## src/rtl/serial_add_ctrl.sv

```systemverilog
// serial_add_ctrl: bit-serial adder/subtractor.
// One shared 1-bit full-adder cell is stepped over WIDTH cycles, LSB first,
// under a start/busy/done handshake. Subtraction is A + ~B + 1.
module serial_add_ctrl #(
  parameter int WIDTH = 8
) (
  input  logic             clk_i,
  input  logic             rst_n_i,
  input  logic             start_i,
  input  logic [WIDTH-1:0] a_i,
  input  logic [WIDTH-1:0] b_i,
  input  logic             cin_i,
  input  logic             sub_i,
  output logic             busy_o,
  output logic             done_o,
  output logic [WIDTH-1:0] sum_o,
  output logic             cout_o,
  output logic             ovf_o
);

  localparam int CntW = (WIDTH > 1) ? $clog2(WIDTH) : 1;
  localparam logic [CntW-1:0] LastCnt = CntW'(WIDTH - 1);

  typedef enum logic [1:0] {
    StIdle = 2'd0,
    StRun  = 2'd1,
    StDone = 2'd2
  } state_t;

  state_t           state_q;
  logic [WIDTH-1:0] opA_q;
  logic [WIDTH-1:0] opB_q;
  logic [WIDTH-1:0] sum_q;
  logic [CntW-1:0]  cnt_q;
  logic             carry_q;
  logic             busy_q;
  logic             done_q;
  logic             cout_q;
  logic             ovf_q;

  logic             bitX;
  logic             bitY;
  logic             bitSum;
  logic             carry_d;
  logic [WIDTH-1:0] sum_d;
  logic             lastBit;

  // The single full-adder cell working on operand bit cnt_q, plus the shifted partial sum.
  always_comb begin
    bitX    = opA_q[cnt_q];
    bitY    = opB_q[cnt_q];
    bitSum  = bitX ^ bitY ^ carry_q;
    carry_d = (bitX & bitY) | (bitX & carry_q) | (bitY & carry_q);
    sum_d   = {bitSum, sum_q[WIDTH-1:1]};
    lastBit = (cnt_q == LastCnt);
  end

  // Controller FSM: accepts a request in idle, walks the bits, then pulses done for one cycle.
  always_ff @(posedge clk_i) begin
    if (!rst_n_i) begin
      state_q <= StIdle;
      opA_q   <= '0;
      opB_q   <= '0;
      sum_q   <= '0;
      cnt_q   <= '0;
      carry_q <= 1'b0;
      busy_q  <= 1'b0;
      done_q  <= 1'b0;
      cout_q  <= 1'b0;
      ovf_q   <= 1'b0;
    end else begin
      case (state_q)
        StIdle: begin
          done_q <= 1'b0;
          if (start_i) begin
            opA_q   <= a_i;
            opB_q   <= sub_i ? ~b_i : b_i;
            carry_q <= sub_i ? 1'b1 : cin_i;
            cnt_q   <= '0;
            busy_q  <= 1'b1;
            state_q <= StRun;
          end
        end
        StRun: begin
          sum_q   <= sum_d;
          carry_q <= carry_d;
          if (lastBit) begin
            cout_q  <= carry_d;
            ovf_q   <= carry_q ^ carry_d;
            busy_q  <= 1'b0;
            done_q  <= 1'b1;
            state_q <= StDone;
          end else begin
            cnt_q <= cnt_q + 1'b1;
          end
        end
        StDone: begin
          done_q  <= 1'b0;
          state_q <= StIdle;
        end
        default: begin
          busy_q  <= 1'b0;
          done_q  <= 1'b0;
          state_q <= StIdle;
        end
      endcase
    end
  end

  assign busy_o = busy_q;
  assign done_o = done_q;
  assign sum_o  = sum_q;
  assign cout_o = cout_q;
  assign ovf_o  = ovf_q;

endmodule

```

## config.mk

```make
export PLATFORM = asap7
export DESIGN_NAME = serial_add_ctrl
export DESIGN_NICKNAME = d
export VERILOG_FILES = /design/src/rtl/serial_add_ctrl.sv
export SDC_FILE = /design/constraint.sdc
export NUM_CORES = 1
export LEC_CHECK = 0
export BUFFER_PORTS_ARGS = -buffer_cell BUFx2_ASAP7_75t_R
export CAP_MARGIN = 25
export CORE_MARGIN = 1
export CORE_UTILIZATION = 40
export CORNER = TC
export DETAILED_ROUTE_END_ITERATION = 6
export PLACE_DENSITY_LB_ADDON = 0.08
export SLEW_MARGIN = 10
export SYNTH_ARGS = -nofsm -noshare
export SYNTH_HDL_FRONTEND = slang
export SYNTH_SLANG_ARGS = --single-unit
```

## constraint.sdc

```tcl
# times in ps, capacitances in fF
create_clock -name clk_i -period 470 [get_ports clk_i]
set_input_delay 23.5 -clock clk_i [delete_from_list [all_inputs] [get_ports clk_i]]
set_output_delay 23.5 -clock clk_i [all_outputs]
set_load 1 [all_outputs]
```

==> impl_metrics.csv, run 1 <==
group,metric,value,unit
power,leakage,0.0236,uW
global_routing,first_global_vias,1681,
clock_tree,cts-htree-levels,2,
placement,place.gp.congestion,0.505,
routing,post_detailed_route_drc_marker_count,0,
floorplan,dieWidth,9.78,um
clock_tree,tritoncts.num_buffers,5,
sta,post-route-period-util,75.8,%
sta,worst_clock_skew,4.99,ps
sta,report.final.setup_viol,0,
routing,drtIter0Drc,27,
sta,timing.max_slew.rel_slack,50.6,%
floorplan,floorplan.die_area,95.7,um2
yosys,postSynthRegisterBits,34,
yosys,synthDominantCellAreaShare,40.9,%
routing,m3_wirelength,205,um
routing,wire_length_reported_by_the_detailed_router,438,um
routing,detailroute.wirelength.m4,30,um
floorplan,placeableCoreArea,58.4,um2
routing,drt_first_pass_iters,3,
global_routing,grt_overflow,0,
setup_path,worstSetupStartpointType,"register",
status,outcome,"completed",
placement,pre_cts_slack,115,ps
sta,fmaxAchievable,2.81,GHz
setup_path,crit_fanout,15,
sta,hold_viol_final,0,
yosys,syn-cell-area,24.2,um2
clock_tree,cts_tree,"built",
setup_path,path_cells,"BUFx3 -> NOR2x1 -> AO21x1 -> AND3x1 -> OR4x1 -> FAx1 -> XNOR2x2 -> NAND2x1 -> OA211x2",
layout,final_net_count,241,
yosys,yosys-top-cells-count,"OA211x2, DFFHQNx1, INVx1, NAND2x1",
yosys,post_synth_inst_count,188,
global_routing,grt_start_max_net_pins,35,
sta,setup_total_negative_slack,0,ps
global_routing,global_route_wire_length_before_repair,725,um
yosys,synth.net_count,210,
sta,maxSlewViolCount,0,
yosys,async_reset_ff_share,0,%
clock_tree,cts-resized-gates,0,
setup_path,arrival,397,ps
sta,unrepaired_setup_endpoints_after_global_routing,"no",
routing,detailroute.via_count,1673,
routing,m2_length,184,um
setup_path,cp.buffers_inverters,1,
placement,buffer_ports.inserted,32,
yosys,synth_top_cells_by_area,"DFFHQNx1, OA211x2, NAND2x1, INVx1, XNOR2x2",
clock_tree,postCtsHoldBufs,4,
setup_path,cp_top_family,"simple AND/OR/NAND/NOR gates",
power,powerDensity,6600,nW/um2
sta,setup_ws,114,ps
worst_hold_path,hold_end,"opA_q[4]$_SDFFE_PN0P_",
clock_tree,max-clock-path-buffers,2,
yosys,yosysUniqueCellTypes,24,
clock_tree,root_buffer,"BUFx2",
floorplan,chipHeight,9.78,um
yosys,synth_top_flop_cell,"DFFHQNx1",
floorplan,placementRows,28,
setup_path,timing.rr.end,"ovf_o$_SDFFE_PN0P_",
clock_tree,clk-insertion-delay-late,51,ps
setup_path,critPathMaxStageDelay,82,ps
sta,worst_pin_slew,158,ps
clock_tree,clk_pin_slew_worst_paths,31,ps
setup_path,criticalPathCategory,"register to register",
setup_path,rr_startpoint,"cnt_q[1]$_SDFFE_PN0P_",
clock_tree,cts.sinks,34,
routing,drtAntennaViolNets,0,
worst_hold_path,hold_path_class,"input port to register",
yosys,synth.avg_cell_area,0.129,um2
setup_path,worstSetupEndpointType,"register",
layout,drive_above_1_share,48.2,%
setup_path,cp_slowest_cell,"DFFHQNx1",
yosys,synth_seq_area_share,40.9,%
yosys,yosys_warnings,1,
yosys,synth_largest_area_cell,"DFFHQNx1",
clock_tree,cts.repair_timing.setup_buffer_count,0,
layout,final_cells,276,
setup_path,r2r.worst_path.cells,9,
global_routing,track_usage,5.83,%
setup_path,worst-r2r-setup-slack,114,ps
power,ir_drop,0.00127,V
routing,wl_per_cell,1.59,um
floorplan,initial_core_util,41.5,%
routing,number_of_vias_per_cell,6.06,
placement,dp_cells,264,
yosys,synthMostInstantiatedCell,"OA211x2",
worst_hold_path,hold_depth,3,
sta,final_period_minus_worst_setup_slack,356,ps
layout,antenna_cells_inserted,0,
run,max_cap_viol_count,0,
worst_hold_path,timing.hold.worst.start,"a_i[4]",
layout,areaGrowthSynthToFinish,16.4,%
setup_path,worstPathRequired,510,ps
placement,detailedPlacementHpwl,322,um
floorplan,pin_count,33,
## tightest hold or removal path, cell delays in order
cell	delay, ps
BUFx2	15
BUFx2	17
OA211x2	29
## cells by family (layout without fill, tap and decap cells)
kind of cell / Yosys count / count (layout) / share of synthesized area [%]
compound gates: 50 / 50 / 22.7
fa+ha+maj: 1 / 1 / 0.842
flops: 34 / 34 / 40.9
xor+xnor: 9 / 9 / 5.96
simple gates: 54 / 54 / 19.9
buf+inv: 40 / 72 / 9.69
## layout by cell type, fill, tap and decap left out
cell type	n
OA21x2	5
OR3x1	4
AND3x1	7
INVx2	1
DFFHQNx1	34
BUFx4f	1
OR4x1	3
AND2x2	5
XNOR2x2	5
BUFx10	1
OR5x1	1
OA211x2	35
OR2x2	4
BUFx2	42
AND4x2	1
INVx3	1
FAx1	1
XOR2x2	4
AO21x1	9
AOI21x1	1
NOR2x1	5
BUFx3	1
INVx1	25
NAND2x1	24
## sequential cells by signal (all words and copies together), names as in the netlist, 2 cells and up
register  flops
opA_q         8
opB_q         8
sum_o         8
cnt_q         3
state_q       2
## metal layers
layer	up-vias	global-route usage, %	share of wire [%]
M1	690	-	-
M2	900	12.2	42
M3	65	11.4	47
M4	18	2.93	6.8
M5	0	1.97	3.9
M6	0	0	0
M7	-	0	0
## power by group
group	switching, uW	leakage, uW	total [uW]	internal, uW
registers	3.82	0.00765	96.1	92.2
clock network	28.1	0.000853	53.7	25.6
logic	16.4	0.0151	36.6	20.2
total	48.2	0.0236	186	138
## stage by stage
step	cell area, um2	power [uW]	hold slack, ps	util [%]
6_report	28.2	186	16.6	48.3
5_1_grt	28.2	192	13.9	48.3
4_1_cts	28.2	188	15.9	48.3
3_5_place_dp	27.2	136	59.4	46.5
3_3_place_gp	27.2	135	59.2	46.5
2_1_floorplan	24.2	129	42.9	-
## final cells by class
cell class,count,area (um2)
Inverter,27,1.22
Timing Repair Buffer,37,2.71
Fill cell,313,30.2
Clock buffer,8,0.758
Tap cell,56,1.63
Multi-Input combinational cell,114,12.0
Sequential cell,34,9.91
## worst max-delay path by stage
stage | slack (ps) | from | endpoint | cells past startpoint
after floorplan | 146 | cnt_q[2]$_SDFFE_PN0P_ | ovf_o$_SDFFE_PN0P_ | 9
after global placement | 118 | cnt_q[1]$_SDFFE_PN0P_ | ovf_o$_SDFFE_PN0P_ | 9
after detailed placement | 115 | cnt_q[1]$_SDFFE_PN0P_ | ovf_o$_SDFFE_PN0P_ | 9
after CTS | 115 | cnt_q[1]$_SDFFE_PN0P_ | ovf_o$_SDFFE_PN0P_ | 9
after global routing | 103 | cnt_q[1]$_SDFFE_PN0P_ | ovf_o$_SDFFE_PN0P_ | 9
final | 114 | cnt_q[1]$_SDFFE_PN0P_ | ovf_o$_SDFFE_PN0P_ | 9
Power figures use the tool's default switching activity.
==> run 2, diff against run 1 <==
Clock period 470 ps to 300 ps, I/O delays scaled along.
==> impl_metrics.csv, run 2 (synthesis gave the netlist of run 1 again) <==
group,metric,value,unit
clock_tree,root_buffer,"BUFx2",
routing,wire_length_reported_by_the_detailed_router,430,um
layout,layout.filler_cells,327,
routing,post_detailed_route_drc_marker_count,0,
floorplan,chipHeight,9.78,um
placement,place.gp.congestion,0.507,
clock_tree,clk-insertion-delay-late,52,ps
floorplan,placementRows,28,
setup_path,worstSetupStartpointType,"register",
sta,worst_clock_skew,5.37,ps
power,powerDensity,9820,nW/um2
layout,drive_above_1_share,52.3,%
routing,detailroute.via_count,1734,
setup_path,worstSetupEndpointType,"register",
sta,worst_pin_slew,150,ps
routing,drtIter0Drc,18,
clock_tree,cts-htree-levels,2,
floorplan,initial_core_util,41.5,%
global_routing,first_global_vias,1717,
setup_path,path_common_cell,"OA211x2",
power,leakage,0.0267,uW
sta,final_period_minus_worst_setup_slack,314,ps
layout,final_cell_mix,"BUFx2, OA211x2, DFFHQNx1, INVx1, NAND2x1",
floorplan,placeableCoreArea,58.4,um2
setup_path,critPathMaxStageDelay,58,ps
layout,antenna_cells_inserted,0,
setup_path,cp_slowest_cell,"DFFHQNx1",
routing,drt_first_pass_iters,4,
run,max_cap_viol_count,0,
placement,buffer_ports.inserted,32,
routing,drtAntennaViolNets,0,
power,ir_drop,0.00185,V
setup_path,worstPathRequired,340,ps
clock_tree,max-clock-path-buffers,2,
clock_tree,cts.sinks,34,
floorplan,dieWidth,9.78,um
setup_path,arrival,354,ps
worst_hold_path,hold_path_class,"input port to register",
sta,unrepaired_setup_endpoints_after_global_routing,"yes",
setup_path,path_cells,"BUFx6f -> BUFx3 -> OA211x2 -> OR4x1 -> FAx1 -> XNOR2x2 -> NAND2x1 -> OA211x2",
routing,number_of_vias_per_cell,5.96,
global_routing,grt_overflow,0,
sta,min_hold_slack,6.43,ps
sta,setup_ws,-14.1,ps
clock_tree,clk_pin_slew_worst_paths,33,ps
setup_path,crit_fanout,13,
setup_path,criticalPathCategory,"register to register",
setup_path,cp_top_family,"compound AO/OA/AOI/OAI gates",
clock_tree,tritoncts.num_buffers,5,
global_routing,grt_start_max_net_pins,35,
status,outcome,"complete, but fails checks",
sta,report.final.setup_viol,3,
sta,post-route-period-util,105,%
layout,final_net_count,256,
power,total_power,292,uW
global_routing,global_route_wire_length_before_repair,717,um
status,failing_checks,"setup timing",
setup_path,cp.buffers_inverters,2,
layout,layout.cells.most_common,"BUFx2",
sta,maxSlewViolCount,0,
sta,hold_viol_final,0,
placement,detailedPlacementHpwl,323,um
sta,fmaxAchievable,3.18,GHz
floorplan,pin_count,33,
layout,areaGrowthSynthToFinish,22.6,%
floorplan,floorplan.die_area,95.7,um2
global_routing,track_usage,5.81,%
clock_tree,cts_tree,"built",
sta,timing.max_slew.rel_slack,53.2,%
routing,wl_per_cell,1.48,um
sta,setup_total_negative_slack,-24.3,ps
run 2: timing repair:
item	CTS	global route
hold buffers	4	0
gates resized for setup	2	0
setup buffers	4	0
pin swaps	6	1
setup endpoints to repair	4	4
hold endpoints to repair	4	0
run 2: worst reg2reg max path, delay by kind of cell, from the launching register on:
kind,cells,stage delay (ps)
adders and majority gates,1,35
xor gates and xnor gates,1,42
AOI/OAI and AO/OA,2,59
buffers and inverters,2,53
and+or+nand+nor,2,55
DFF,1,58
run 2: power by group:
group	internal [uW]	leakage [uW]	switching (uW)	total (uW)
clock	35.1	0.000750	44.3	79.4
combinational	35.4	0.0182	27.5	62.9
sequential	145	0.00770	4.89	149
run 2: cell type report:
class	instances	area [um2]	area share (%)
inverter	27	1.25	4.22
sequential	34	9.93	33.4
clock buffer	8	0.714	2.41
timing repair buffer	52	4.14	13.9
tap	56	1.63	5.50
multi-input combinational	114	12.0	40.5
run 2: worst paths after layout:
path	from	to	slack, ps	depth (start not counted)
max	cnt_q[1]$_SDFFE_PN0P_	ovf_o$_SDFFE_PN0P_	-14	8
min	a_i[4]	opA_q[4]$_SDFFE_PN0P_	6	3
max reg2reg	cnt_q[1]$_SDFFE_PN0P_	ovf_o$_SDFFE_PN0P_	-14	8
min reg2reg	done_o$_SDFFE_PN0P_	done_o$_SDFFE_PN0P_	68	2
run 2: through the flow:
step	instances	cell area (um2)	setup WS, ps	util (%)
after floorplan	188	24.4	-20.5	-
after global placement	275	28.3	-15.1	48.5
after detailed placement	275	28.3	-17.2	48.5
after CTS	291	29.7	-15.1	50.9
after global routing	291	29.7	-20.6	50.9
final	291	29.7	-14.1	50.9
run 2: layer usage:
layer | wire length (um) | vias to the layer above | global-route usage (%) | part of all wire, %
M1 | - | 720 | - | -
M7 | 0 | - | 0 | 0
M4 | 24 | 17 | 2.35 | 5.6
M5 | 19 | 0 | 2.62 | 4.4
M3 | 210 | 61 | 11.9 | 49
M2 | 176 | 936 | 11.4 | 41
M6 | 0 | 0 | 0 | 0
==> run 3, diff against run 2 <==
Clock period 300 ps to 250 ps, I/O delays scaled along.
==> impl_metrics.csv, run 3 (synthesis gave the netlist of run 1 again) <==
group,metric,value,unit
sta,setup_ws,-65.2,ps
setup_path,arrival,354,ps
layout,layout.filler_cells,341,
routing,wire_length_reported_by_the_detailed_router,438,um
worst_hold_path,hold_depth,3,
status,failing_checks,"setup timing",
layout,final_net_count,261,
setup_path,rr_startpoint,"cnt_q[2]$_SDFFE_PN0P_",
run,max_cap_viol_count,0,
floorplan,dieWidth,9.78,um
routing,post_detailed_route_drc_marker_count,0,
placement,detailedPlacementHpwl,332,um
global_routing,track_usage,6.04,%
floorplan,placementRows,28,
placement,buffer_ports.inserted,32,
setup_path,r2r.worst_path.cells,8,
setup_path,timing.rr.end,"ovf_o$_SDFFE_PN0P_",
placement,dp_cells,284,
sta,report.final.setup_viol,4,
sta,maxSlewViolCount,0,
clock_tree,cts_tree,"built",
worst_hold_path,hold_path_class,"input port to register",
routing,drtAntennaViolNets,0,
placement,postPlaceCellArea,29.1,um2
global_routing,global_route_wire_length_before_repair,759,um
sta,worst_pin_slew,98.4,ps
sta,min_hold_slack,7.73,ps
layout,layout.cells.most_common,"BUFx2",
floorplan,pin_count,33,
floorplan,floorplan.die_area,95.7,um2
setup_path,worstPathRequired,288,ps
power,p_clk_share,23.0,%
routing,drtIter0Drc,54,
layout,areaGrowthSynthToFinish,23.5,%
global_routing,grt_overflow,0,
sta,post-route-period-util,126,%
power,net_switching_component_of_the_power,88.5,uW
floorplan,chipHeight,9.78,um
power,power_frac_comb,23.5,%
clock_tree,cts.sinks,34,
layout,final_cell_mix,"BUFx2, OA211x2, DFFHQNx1, INVx1, NAND2x1",
sta,worst_clock_skew,3.74,ps
sta,final_period_minus_worst_setup_slack,315,ps
layout,drive_above_1_share,53.1,%
power,switching_share_of_power,26.4,%
global_routing,grt_start_max_net_pins,35,
setup_path,crit_fanout,4,
status,outcome,"complete, but fails checks",
layout,final_core_utilization,51.3,%
power,internal-power,247,uW
setup_path,worstSetupStartpointType,"register",
setup_path,criticalPathCategory,"register to register",
floorplan,initial_core_util,41.5,%
clock_tree,clk-insertion-delay-late,50,ps
clock_tree,cts-htree-levels,2,
setup_path,worst-r2r-setup-slack,-65,ps
sta,unrepaired_setup_endpoints_after_global_routing,"yes",
clock_tree,root_buffer,"BUFx2",
layout,antenna_cells_inserted,0,
clock_tree,tritoncts.num_buffers,5,
clock_tree,max-clock-path-buffers,2,
routing,detailroute.via_count,1748,
layout,final_instance_area,29.9,um2
clock_tree,clk_pin_slew_worst_paths,29,ps
power,seq_power_share,53.5,%
routing,number_of_vias_per_cell,5.93,
power,ir_drop,0.00200,V
worst_hold_path,hold_end,"opA_q[4]$_SDFFE_PN0P_",
placement,place.gp.congestion,0.519,
power,powerDensity,11200,nW/um2
worst_hold_path,timing.hold.worst.start,"a_i[4]",
routing,drt_first_pass_iters,3,
global_routing,first_global_vias,1816,
layout,final_cells,295,
setup_path,worstSetupEndpointType,"register",
sta,fmaxAchievable,3.17,GHz
routing,wl_per_cell,1.48,um
floorplan,placeableCoreArea,58.4,um2
sta,hold_viol_final,0,
power,leakage,0.0270,uW
sta,timing.max_slew.rel_slack,69.3,%
run 3: changes by cell type in the layout (fill, tap and decap cells not counted), sizes merged:
cell / change
BUF: +4
run 3: worst max-delay path by stage:
stage                     startpoint                  to  cells past startpoint
4_1_cts        cnt_q[2]$_SDFFE_PN0P_  ovf_o$_SDFFE_PN0P_                      8
5_1_grt        cnt_q[2]$_SDFFE_PN0P_  ovf_o$_SDFFE_PN0P_                      8
3_5_place_dp   cnt_q[0]$_SDFFE_PN0P_  ovf_o$_SDFFE_PN0P_                      8
2_1_floorplan  cnt_q[0]$_SDFFE_PN0P_  ovf_o$_SDFFE_PN0P_                      9
3_3_place_gp   cnt_q[0]$_SDFFE_PN0P_  ovf_o$_SDFFE_PN0P_                      8
6_report       cnt_q[2]$_SDFFE_PN0P_  ovf_o$_SDFFE_PN0P_                      8
run 3: timing repair:
item,4_1_cts,5_1_grt
setup buffers,0,0
endpoints found under the hold margin,4,0
pin swaps,5,0
gates resized for setup,2,0
setup endpoints to repair,4,4
hold buffers,4,0
run 3: critical path: stages (launching register included):
cell and delay, ps:
DFFHQNx1 65, BUFx6f 26, AND2x4 18, OA211x2 33, OR4x1 46, FAx1 35, XNOR2x2 43, NAND2x1 9
OA211x2 27
run 3: area by class of cell:
cell class	instances	area [um2]	area share, %
Multi-Input combinational cell	114	12.0	40.2
Tap cell	56	1.63	5.46
Clock buffer	7	0.510	1.70
Sequential cell	34	9.93	33.2
Inverter	27	1.25	4.19
Timing Repair Buffer	57	4.58	15.3
run 3: per-layer routing:
| metal | wire (um) | vias to the layer above | GRT usage, % | part of all wire [%] |
|---|---|---|---|---|
| M1 | - | 729 | - | - |
| M2 | 181 | 929 | 12.3 | 41 |
| M3 | 209 | 69 | 12.2 | 48 |
| M4 | 29 | 21 | 2.72 | 6.6 |
| M5 | 17 | 0 | 2.18 | 3.9 |
| M6 | 0 | 0 | 0 | 0 |
| M7 | 0 | - | 0 | 0 |
run 3: power by group through the flow:
stage,sequential [uW],clock (uW),combinational (uW)
after floorplan,185,0,58.5
after global placement,186,0,77.2
after detailed placement,186,0,77.9
after CTS,180,78.9,79.5
after global routing,180,83.8,83.2
final,180,77.2,78.8
run 3: stage by stage:
step / power, uW / TNS (ps) / worst slack [ps]
floorplan: 244 / -189 / -70.5
global placement: 263 / -220 / -65.6
detailed placement: 264 / -231 / -69.2
CTS: 338 / -228 / -65.1
global route: 347 / -256 / -72.7
finish: 336 / -227 / -65.2
